### src/rtl/cpu_types_pkg.sv
// Shared core types: RAM handshake states, data words, arbiter states.
package cpu_types_pkg;

    typedef logic [31:0] word_t;

    typedef enum logic [1:0] {
        FREE   = 2'd0,
        BUSY   = 2'd1,
        ACCESS = 2'd2,
        ERROR  = 2'd3
    } ramstate_t;

    typedef enum logic [1:0] {
        IDLE = 2'd0,
        IGNT = 2'd1,
        DGNT = 2'd2
    } arbstate_t;

endpackage

### src/rtl/arb_streak_ctr.sv
// Saturating count of consecutive data wins while a fetch is waiting.
module arb_streak_ctr #(
    parameter int MAX_DSTREAK = 4
) (
    input  logic       clk,
    input  logic       rst_n,
    input  logic       inc,
    input  logic       clr,
    output logic [3:0] count,
    output logic       sat
);

    localparam logic [3:0] MAX = 4'(MAX_DSTREAK);

    assign sat = (count == MAX);

    always_ff @(posedge clk or negedge rst_n) begin
        if (!rst_n) begin
            count <= 4'd0;
        end else if (clr) begin
            count <= 4'd0;
        end else if (inc && !sat) begin
            count <= count + 4'd1;
        end
    end

endmodule

### src/rtl/mem_arbiter.sv
// Shares one RAM port between fetch and memory stages; data has priority,
// bounded by a streak counter so fetch cannot starve indefinitely.
module mem_arbiter
    import cpu_types_pkg::*;
#(
    parameter int MAX_DSTREAK = 4
) (
    input  logic        CLK,
    input  logic        nRST,
    input  logic        iREN,
    input  logic [31:0] iaddr,
    output logic        iwait,
    output logic [31:0] iload,
    input  logic        dREN,
    input  logic        dWEN,
    input  logic [31:0] daddr,
    input  logic [31:0] dstore,
    output logic        dwait,
    output logic [31:0] dload,
    output logic        ramREN,
    output logic        ramWEN,
    output logic [31:0] ramaddr,
    output logic [31:0] ramstore,
    input  logic [31:0] ramload,
    input  logic [1:0]  ramstate,
    output logic        ram_err
);

    arbstate_t  state;
    logic [3:0] dstreak;
    logic       sat;
    logic       acc;
    logic       dreq;
    logic       d_done;
    logic       i_done;

    assign acc    = (ramstate == ACCESS);
    assign dreq   = dREN | dWEN;
    assign d_done = (state == DGNT) && acc;
    assign i_done = (state == IGNT) && acc;

    arb_streak_ctr #(
        .MAX_DSTREAK(MAX_DSTREAK)
    ) u_streak (
        .clk  (CLK),
        .rst_n(nRST),
        .inc  (d_done && iREN),
        .clr  ((d_done && !iREN) || i_done),
        .count(dstreak),
        .sat  (sat)
    );

    always_ff @(posedge CLK or negedge nRST) begin
        if (!nRST) begin
            state   <= IDLE;
            ram_err <= 1'b0;
        end else begin
            if (ramstate == ERROR) begin
                ram_err <= 1'b1;
            end
            unique case (state)
                IDLE: begin
                    if (dreq && !(iREN && sat)) begin
                        state <= DGNT;
                    end else if (iREN) begin
                        state <= IGNT;
                    end
                end
                IGNT: begin
                    if (acc || !iREN) begin
                        state <= IDLE;
                    end
                end
                DGNT: begin
                    if (acc || !dreq) begin
                        state <= IDLE;
                    end
                end
                default: state <= IDLE;
            endcase
        end
    end

    // Load data is passed through unconditionally; only valid when wait is low.
    assign iload = ramload;
    assign dload = ramload;

    always_comb begin
        ramREN   = 1'b0;
        ramWEN   = 1'b0;
        ramaddr  = 32'd0;
        ramstore = 32'd0;
        iwait    = iREN;
        dwait    = dreq;
        unique case (state)
            IGNT: begin
                ramREN  = iREN;
                ramaddr = iaddr;
                iwait   = !acc;
            end
            DGNT: begin
                ramWEN   = dWEN;
                ramREN   = dREN && !dWEN;
                ramaddr  = daddr;
                ramstore = dstore;
                dwait    = !acc;
            end
            default: ;
        endcase
    end

endmodule

### config.mk
export PLATFORM = ihp-sg13g2
export DESIGN_NAME = mem_arbiter
export DESIGN_NICKNAME = d
export VERILOG_FILES = /design/src/rtl/cpu_types_pkg.sv /design/src/rtl/arb_streak_ctr.sv /design/src/rtl/mem_arbiter.sv
export SDC_FILE = /design/constraint.sdc
export NUM_CORES = 1
export LEC_CHECK = 0
export BUFFER_PORTS_ARGS = -buffer_cell sg13g2_buf_1
export CAP_MARGIN = 20
export CORE_ASPECT_RATIO = 0.75
export CORE_MARGIN = 20
export CORE_UTILIZATION = 30
export DETAILED_ROUTE_END_ITERATION = 6
export HOLD_SLACK_MARGIN = 0.15
export PLACE_DENSITY = 0.84
export SKIP_CTS_REPAIR_TIMING = 1
export SLEW_MARGIN = 20
export SYNTH_ARGS = -nofsm -noshare
export SYNTH_HDL_FRONTEND = slang
export SYNTH_HIERARCHICAL = 1
export SYNTH_SLANG_ARGS = --single-unit
### constraint.sdc
create_clock -name CLK -period 1.57 [get_ports CLK]
set_clock_uncertainty 0.15 [all_clocks]
set_input_delay 0.2355 -clock CLK [delete_from_list [all_inputs] [get_ports CLK]]
set_output_delay 0.2355 -clock CLK [all_outputs]
set_load 0.1 [all_outputs]
-- Yosys cells after proc, flatten, opt, wreduce, memory -nomap -nowiden
Index checks and enable logic that the tools add are counted.
- logic and storage cells: 46
- bits in registers: 7
- output and inout bits: 133
- input port bits: 135
- bitwise gates (word level): 1
- equality and inequality tests: 8
- $add $sub $neg: 1
- reductions and logical operators: 20
- mux-type cells: 13
- operators with widths (operator ; number):
    $pmux W32 S2 ; 1
    $mux W32 ; 1
    $logic_and A1 B1 Y1 ; 8
    $mux W2 ; 4
    $mux W4 ; 2
    $eq A2 B2 Y1 const B ; 3
    $logic_not A1 Y1 ; 6
    $pmux W2 S3 ; 1
    $add A4 B1 Y4 const B ; 1
    $eq A4 B3 Y1 const B ; 1
    $ne A2 B1 Y1 const B ; 2
    $logic_or A1 B1 Y1 ; 3
    $mux W1 ; 3
    $ne A3 B3 Y1 const B ; 1
    $reduce_and A3 Y1 ; 1
    $eq A2 B1 Y1 const B ; 1
    $logic_not A2 Y1 ; 1
    $pmux W1 S2 ; 1
    $reduce_bool A2 Y1 ; 1
    $or A1 B1 Y1 ; 1

-- Depth between registers and ports, before layout
Gate-level depths: netlist of run 1.
- word-level depth: 6
- gate-level depth with buffers: 7
- depth with buffers taken out: 5

-- Hierarchy
Netlist of run 1, hierarchy kept.
- modules (own cells, without submodules) (module ; cells an instance ; instances ; area an instance (µm²) ; seq. area each (µm²)):
    mem_arbiter ; 198 ; 1 ; 1956.5 ; 147.0
    arb_streak_ctr ; 19 ; 1 ; 344.7 ; 196.0

-- Worst setup path after synthesis of run 1
Ideal clock, no wire load.
- path kind: register to output
- from: reg state[1]
- to: out dwait
- arrival: 1.157 ns
- buffers on the path: 2
- required time: 1.184 ns
- setup slack: 0.028 ns
- stages on the path, launching flop included: 6
- cell sequence: dfrbpq_1 nor2b_2 buf_8 buf_16 nor2b_1 a21oi_1
- word-level cells in the longest chain between the ends: 2
- RTL lines (item ; RTL line ; source):
    start, declared ; mem_arbiter.sv:29 ; arbstate_t state;
    start signal, assigned ; mem_arbiter.sv:55 ; state <= IDLE;
    start signal, assigned ; mem_arbiter.sv:64 ; state <= DGNT;
    start signal, assigned ; mem_arbiter.sv:66 ; state <= IGNT;
    $eq A2 B2 Y1 ; mem_arbiter.sv:95 ; unique case (state)
    $mux W1 ; mem_arbiter.sv:95 ;
    end, declared ; mem_arbiter.sv:18 ; output logic dwait,
No other way between the ends.

-- Worst setup path in the final report of run 1
- from: reg state[1]
- to: out ramstore[29]
- word-level cells in the longest chain between the ends: 2
- RTL lines (item ; RTL line ; source):
    $eq A2 B2 Y1 ; mem_arbiter.sv:95 ;
    $mux W32 ; mem_arbiter.sv:95 ;
    end, declared ; mem_arbiter.sv:23 ; output logic [31:0] ramstore,
No other way between the ends.

==> flow_summary.json, run 1 <==
{
  "synth_most_common_cell": "buf_1",
  "route.vias.total": 1706,
  "postSynthNetCount": 352,
  "finalMaxSlewViolations": 0,
  "via_per_inst": 5.02,
  "fillcell_total": 423,
  "layout.area.seq_um2": 345,
  "net-switching-power_uw": 834,
  "grt_remaining_overflow": 0,
  "timing.setup.tns_ns": 0,
  "multiInputGateArea_um2": 1010,
  "worst_slew_pin_slew_ns": 0.430,
  "syn-instance-count": 217,
  "clk_pin_slew_worst_paths_ns": 0.04,
  "dpl.hpwl_um": 8960,
  "path_class_of_the_lowest_slack_min_delay_path": "flop to flop",
  "h-tree-depth": 1,
  "static-leakage-power_nw": 247,
  "critical-path-top-cell-by-count": "buf_2",
  "cts_buffers": 3,
  "synth-main-ff-cell": "dfrbpq_1",
  "finalCriticalPeriod_ns": 1.50,
  "fp.coreArea_um2": 7240,
  "yosys.area.top_type_share_pct": 20.2,
  "antenna_found_initial": 0,
  "die-width_um": 141,
  "initial_core_util_pct": 31.8,
  "grt.total_usage_pct": 7.68,
  "initialDrtViolationCount": 75,
  "timing.critical_path.fanout_max": 8,
  "comb_power_share_pct": 74.3,
  "seq_power_share_pct": 18.2,
  "tapCellCount": 0,
  "place.gp.congestion": 0.618,
  "seq_area_frac_synth_pct": 14.9,
  "sum_of_routed_wire_length_over_all_layers_um": 9780,
  "tritoncts_clock_tree": "done",
  "cp_cell_sequence": "nor2b_2 -> buf_2 -> buf_1 -> and2_1 -> buf_2",
  "fin_crit_sh_pct": 95.7,
  "end_kind": "primary output",
  "achievable-frequency_mhz": 666,
  "setup-violations-final": 0,
  "placement_rows": 19,
  "grt_pass1_wl_um": 13600,
  "pwr-share-clk_pct": 7.5,
  "switching_share_pct": 52.4,
  "synth_area_per_cell_um2": 10.6,
  "area_enclosed_by_the_die_boundary_um2": 16400,
  "port_buffers": 171,
  "timing.critical_path.from_type": "flop",
  "timing.final.hold_violations": 0,
  "synth.top_cells.by_area": "buf_1 (20%), a22oi_1 (16%), dfrbpq_1 (15%)",
  "final_antenna_net_count": 0,
  "timing.critical_path.arrival_ns": 1.12,
  "post_drt_wl_per_cell_um": 28.8,
  "post_route_cells_drive_above_1_share_pct": 25.9,
  "die_h_um": 116,
  "criticalPathCategory": "flop to primary output",
  "count_of_state_elements_after_synthesis": 7,
  "synth_top_area_cell": "buf_1",
  "yosys-top-cells-count": "buf_1 (64), and2_1 (34), inv_1 (34)",
  "drc": 0,
  "post-layout-total-power_mw": 1.59,
  "ioPinCount": 268,
  "antenna_cells": 0,
  "max-cap-violations": 0,
  "netlist_area_um2": 2300,
  "max_slew_margin_vs_limit_pct": 82.9,
  "grt_max_degree": 9,
  "power.density_nw_per_um2": 396,
  "number_of_global_route_vias_before_repair": 1692,
  "fanout_violations": 0,
  "power_report.internal_total_uw": 759,
  "synth_cell_types": 25,
  "yosys_warnings": 4,
  "critPathSlowestCell": "dfrbpq_2",
  "drtPass1Iterations": 4,
  "worst_path_largest_cell_delay_ns": 0.21,
  "clock_tree.root_cell": "buf_4",
  "worstSkewPairLatency_ns": 0.17,
  "status": "finished, final reports clean",
  "fin_nets": 476,
  "power.ir.vdd_worst_uv": 4800,
  "area_delta_synth_final_pct": 74.7,
  "cp_data_required_time_ns": 1.18,
  "clock_sink_count": 7,
  "cts.path.max_buffers": 2
}
[power groups by stage]
stage / clock, mW / combinational [mW] / sequential [mW]
floorplan: 0 / 1.09 / 0.286
global placement: 0 / 1.17 / 0.287
detailed placement: 0 / 1.18 / 0.290
CTS: 0.122 / 1.18 / 0.288
global route: 0.131 / 1.23 / 0.291
finish: 0.119 / 1.18 / 0.290
[cell usage in the layout, fill, tap and decap left out, types with 2 or more instances in the layout]
master	n
buf_2	12
nand2b_1	2
a21oi_1	3
inv_1	35
dlygate4sd3_1	2
buf_1	113
nor2b_2	3
dfrbpq_1	6
buf_8	54
and2_1	34
nor2b_1	5
buf_4	17
xor2_1	2
nor3_1	2
nor2_1	5
a22oi_1	33
[state kept, by name, summed over array words and instances (netlist names)]
name / flops
u_streak/count: 4
state: 2
ram_err: 1
[metrics by stage]
step	setup WS (ns)	utilization, %	instance area [um2]	hold slack (ns)	instances
6_report	0.0676	55.6	4020	0.149	340
5_1_grt	-0.000921	55.6	4020	0.156	340
4_1_cts	-0.107	54.7	3960	0.108	336
3_5_place_dp	0.0867	54.1	3910	0.127	332
3_3_place_gp	0.239	54.0	3910	0.119	331
2_1_floorplan	0.0278	-	2300	0.141	217
[cells by family after synthesis]
kind of cell	after synthesis	share of synthesized area, %
compound gates	40	18.9
xor+xnor	3	1.89
buf+inv	110	41.5
flops	7	14.9
simple gates	57	22.8
[final timing paths]
path / to / start / cells after the start / slack, ns
worst min-delay path: state[0] / state[1] / 1 / 0.15
worst min register to register: state[0] / state[1] / 1 / 0.15
worst max register to register: u_streak/count[3] / state[1] / 6 / 0.30
max in group asynchronous: u_streak/count[0] / nRST / 1 / 1.01
worst max-delay path: ramstore[29] / state[1] / 5 / 0.07
min in group asynchronous: state[1] / nRST / 1 / 0.23
[layout make-up]
class / instances / area share, %
repair buffers: 195 / 60.6
flip-flops and latches: 7 / 8.57
clock buffers: 3 / 1.08
inverters: 34 / 4.60
multi-input cells: 100 / 25.0
clock inverters: 1 / 0.135
[critical path, delay by kind of cell, from the launching register on]
family	cells	cell delay (ns)
and+or+nand+nor	2	0.27
DFF	1	0.21
buffers and inverters	3	0.47
[routing by layer]
| metal | share of wire [%] | wire length [um] | track usage (%) |
|---|---|---|---|
| Metal5 | 0 | 0 | 0 |
| Metal4 | 1.9 | 186 | 0.0281 |
| Metal3 | 41 | 4030 | 11.0 |
| Metal2 | 57 | 5560 | 20.9 |
(Power assumes the default switching activity.)
==> run 2: changes to the inputs <==
- clock period: 1.57 -> 1.7 ns (I/O delays scaled with it)
==> flow_summary.json, run 2 (same netlist as run 1, synthesis figures left out) <==
{
  "status": "finished, final reports clean",
  "grt_max_degree": 9,
  "worst_slew_pin_slew_ns": 0.423,
  "crit-reg2reg-capture": "u_streak/count[3]",
  "route.vias.total": 1624,
  "end_kind": "primary output",
  "timing.critical_path.to": "iwait",
  "grt_pass1_wl_um": 13400,
  "path_class_of_the_lowest_slack_min_delay_path": "flop to flop",
  "finalMaxSlewViolations": 0,
  "cp_data_required_time_ns": 1.29,
  "drc": 0,
  "h-tree-depth": 1,
  "via_per_inst": 4.83,
  "rr_startpoint": "state[1]",
  "ioPinCount": 268,
  "initialDrtViolationCount": 79,
  "die-width_um": 141,
  "rsz0062_at_grt": "no",
  "fin_crit_sh_pct": 95.1,
  "fanout_violations": 0,
  "wl_metal2_um": 5290,
  "max_slew_margin_vs_limit_pct": 83.1,
  "clock_sink_count": 7,
  "final_antenna_net_count": 0,
  "max-cap-violations": 0,
  "cts.path.max_buffers": 2,
  "clock_tree.root_cell": "buf_4",
  "port_buffers": 171,
  "finalInstanceArea_um2": 3690,
  "antenna_found_initial": 0,
  "criticalPathCategory": "primary input to primary output",
  "die_h_um": 116,
  "placement_rows": 19,
  "grt_remaining_overflow": 0,
  "worstSkewPairLatency_ns": 0.16,
  "worst_hold_path.num_cells": 1,
  "max_reg_flops": 4,
  "antenna_cells": 0,
  "post_dp_cell_area_um2": 3630,
  "metal4_wirelength_um": 107,
  "fin_nets": 472,
  "static-leakage-power_nw": 255,
  "setup_ws_ns": 0.0836,
  "clk_pin_slew_worst_paths_ns": 0.03,
  "dpl.hpwl_um": 8710,
  "layout_commonest_cell": "buf_1",
  "max_flop_register": "u_streak/count",
  "grt.total_usage_pct": 7.49,
  "fp.coreArea_um2": 7240,
  "number_of_global_route_vias_before_repair": 1750,
  "ff2ff_setup_slack_ns": 0.33,
  "routed-wl-metal3_um": 3980,
  "achievable-frequency_mhz": 619,
  "finalCriticalPeriod_ns": 1.62,
  "post_drt_wl_per_cell_um": 27.9,
  "post_route_cells_drive_above_1_share_pct": 23.2,
  "area_enclosed_by_the_die_boundary_um2": 16400,
  "power.density_nw_per_um2": 374,
  "sum_of_routed_wire_length_over_all_layers_um": 9380,
  "initial_core_util_pct": 31.8,
  "cp-startpoint": "ramstate[1]",
  "timing.critical_path.arrival_ns": 1.21,
  "timing.critical_path.fanout_max": 6,
  "timing.setup.tns_ns": 0,
  "worstHoldStart": "ram_err",
  "finalHoldWorstSlack_ns": 0.147,
  "power.ir.vdd_worst_uv": 3450,
  "area_delta_synth_final_pct": 60.4,
  "post-layout-total-power_mw": 1.38,
  "mostFrequentLayoutCells": "buf_1 (119), buf_4 (39), inv_1 (35)",
  "regs_by_ff_count": "u_streak/count: 4 flops, state: 2 flops, ram_err: 1 flops",
  "pre_cts_ws_ns": 0.290,
  "timing.final.hold_violations": 0,
  "r2r.worst_path.cells": 6,
  "tritoncts_clock_tree": "done",
  "timing.critical_path.from_type": "primary input",
  "cts_buffers": 3,
  "place.gp.congestion": 0.630,
  "drtPass1Iterations": 4,
  "tapCellCount": 0,
  "setup-violations-final": 0
}
==> run 2: final cells by class <==
cell class | instances | area, um2
clock buffers | 3 | 43.5
clock inverters | 1 | 5.44
fillers | 452 | 3550
inverters | 34 | 185
multi-input cells | 100 | 1010
flip-flops and latches | 7 | 343
repair buffers | 191 | 2110
==> run 2: how the worst min path moves through the flow <==
stage,to,slack (ns)
floorplan,state[0],0.14
global placement,ram_err,0.12
detailed placement,ram_err,0.14
CTS,ram_err,0.14
global route,ram_err,0.15
finish,ram_err,0.15
==> run 2: layer usage <==
metal	GRT usage [%]	part of all wire, %	vias to the layer above
Metal2	20.1	56	730
Metal5	0	0	-
Metal4	0.0281	1.1	0
Metal3	10.9	42	24
Metal1	-	-	870
==> run 2: power by group <==
| part | internal [mW] | switching, mW |
|---|---|---|
| clock | 0.0661 | 0.0380 |
| combinational | 0.317 | 0.696 |
| sequential | 0.250 | 0.0158 |
==> run 2: metrics by stage <==
step / util (%) / std cells
2_1_floorplan: - / 217
3_3_place_gp: 50.1 / 331
3_5_place_dp: 50.1 / 331
4_1_cts: 50.8 / 335
5_1_grt: 51.0 / 336
6_report: 51.0 / 336
==> run 2: worst max-delay path, cell delays in order <==
cell,delay [ns]
dlygate4sd3_1,0.35
buf_1,0.07
nor2b_1,0.22
a21oi_1,0.11
buf_2,0.21
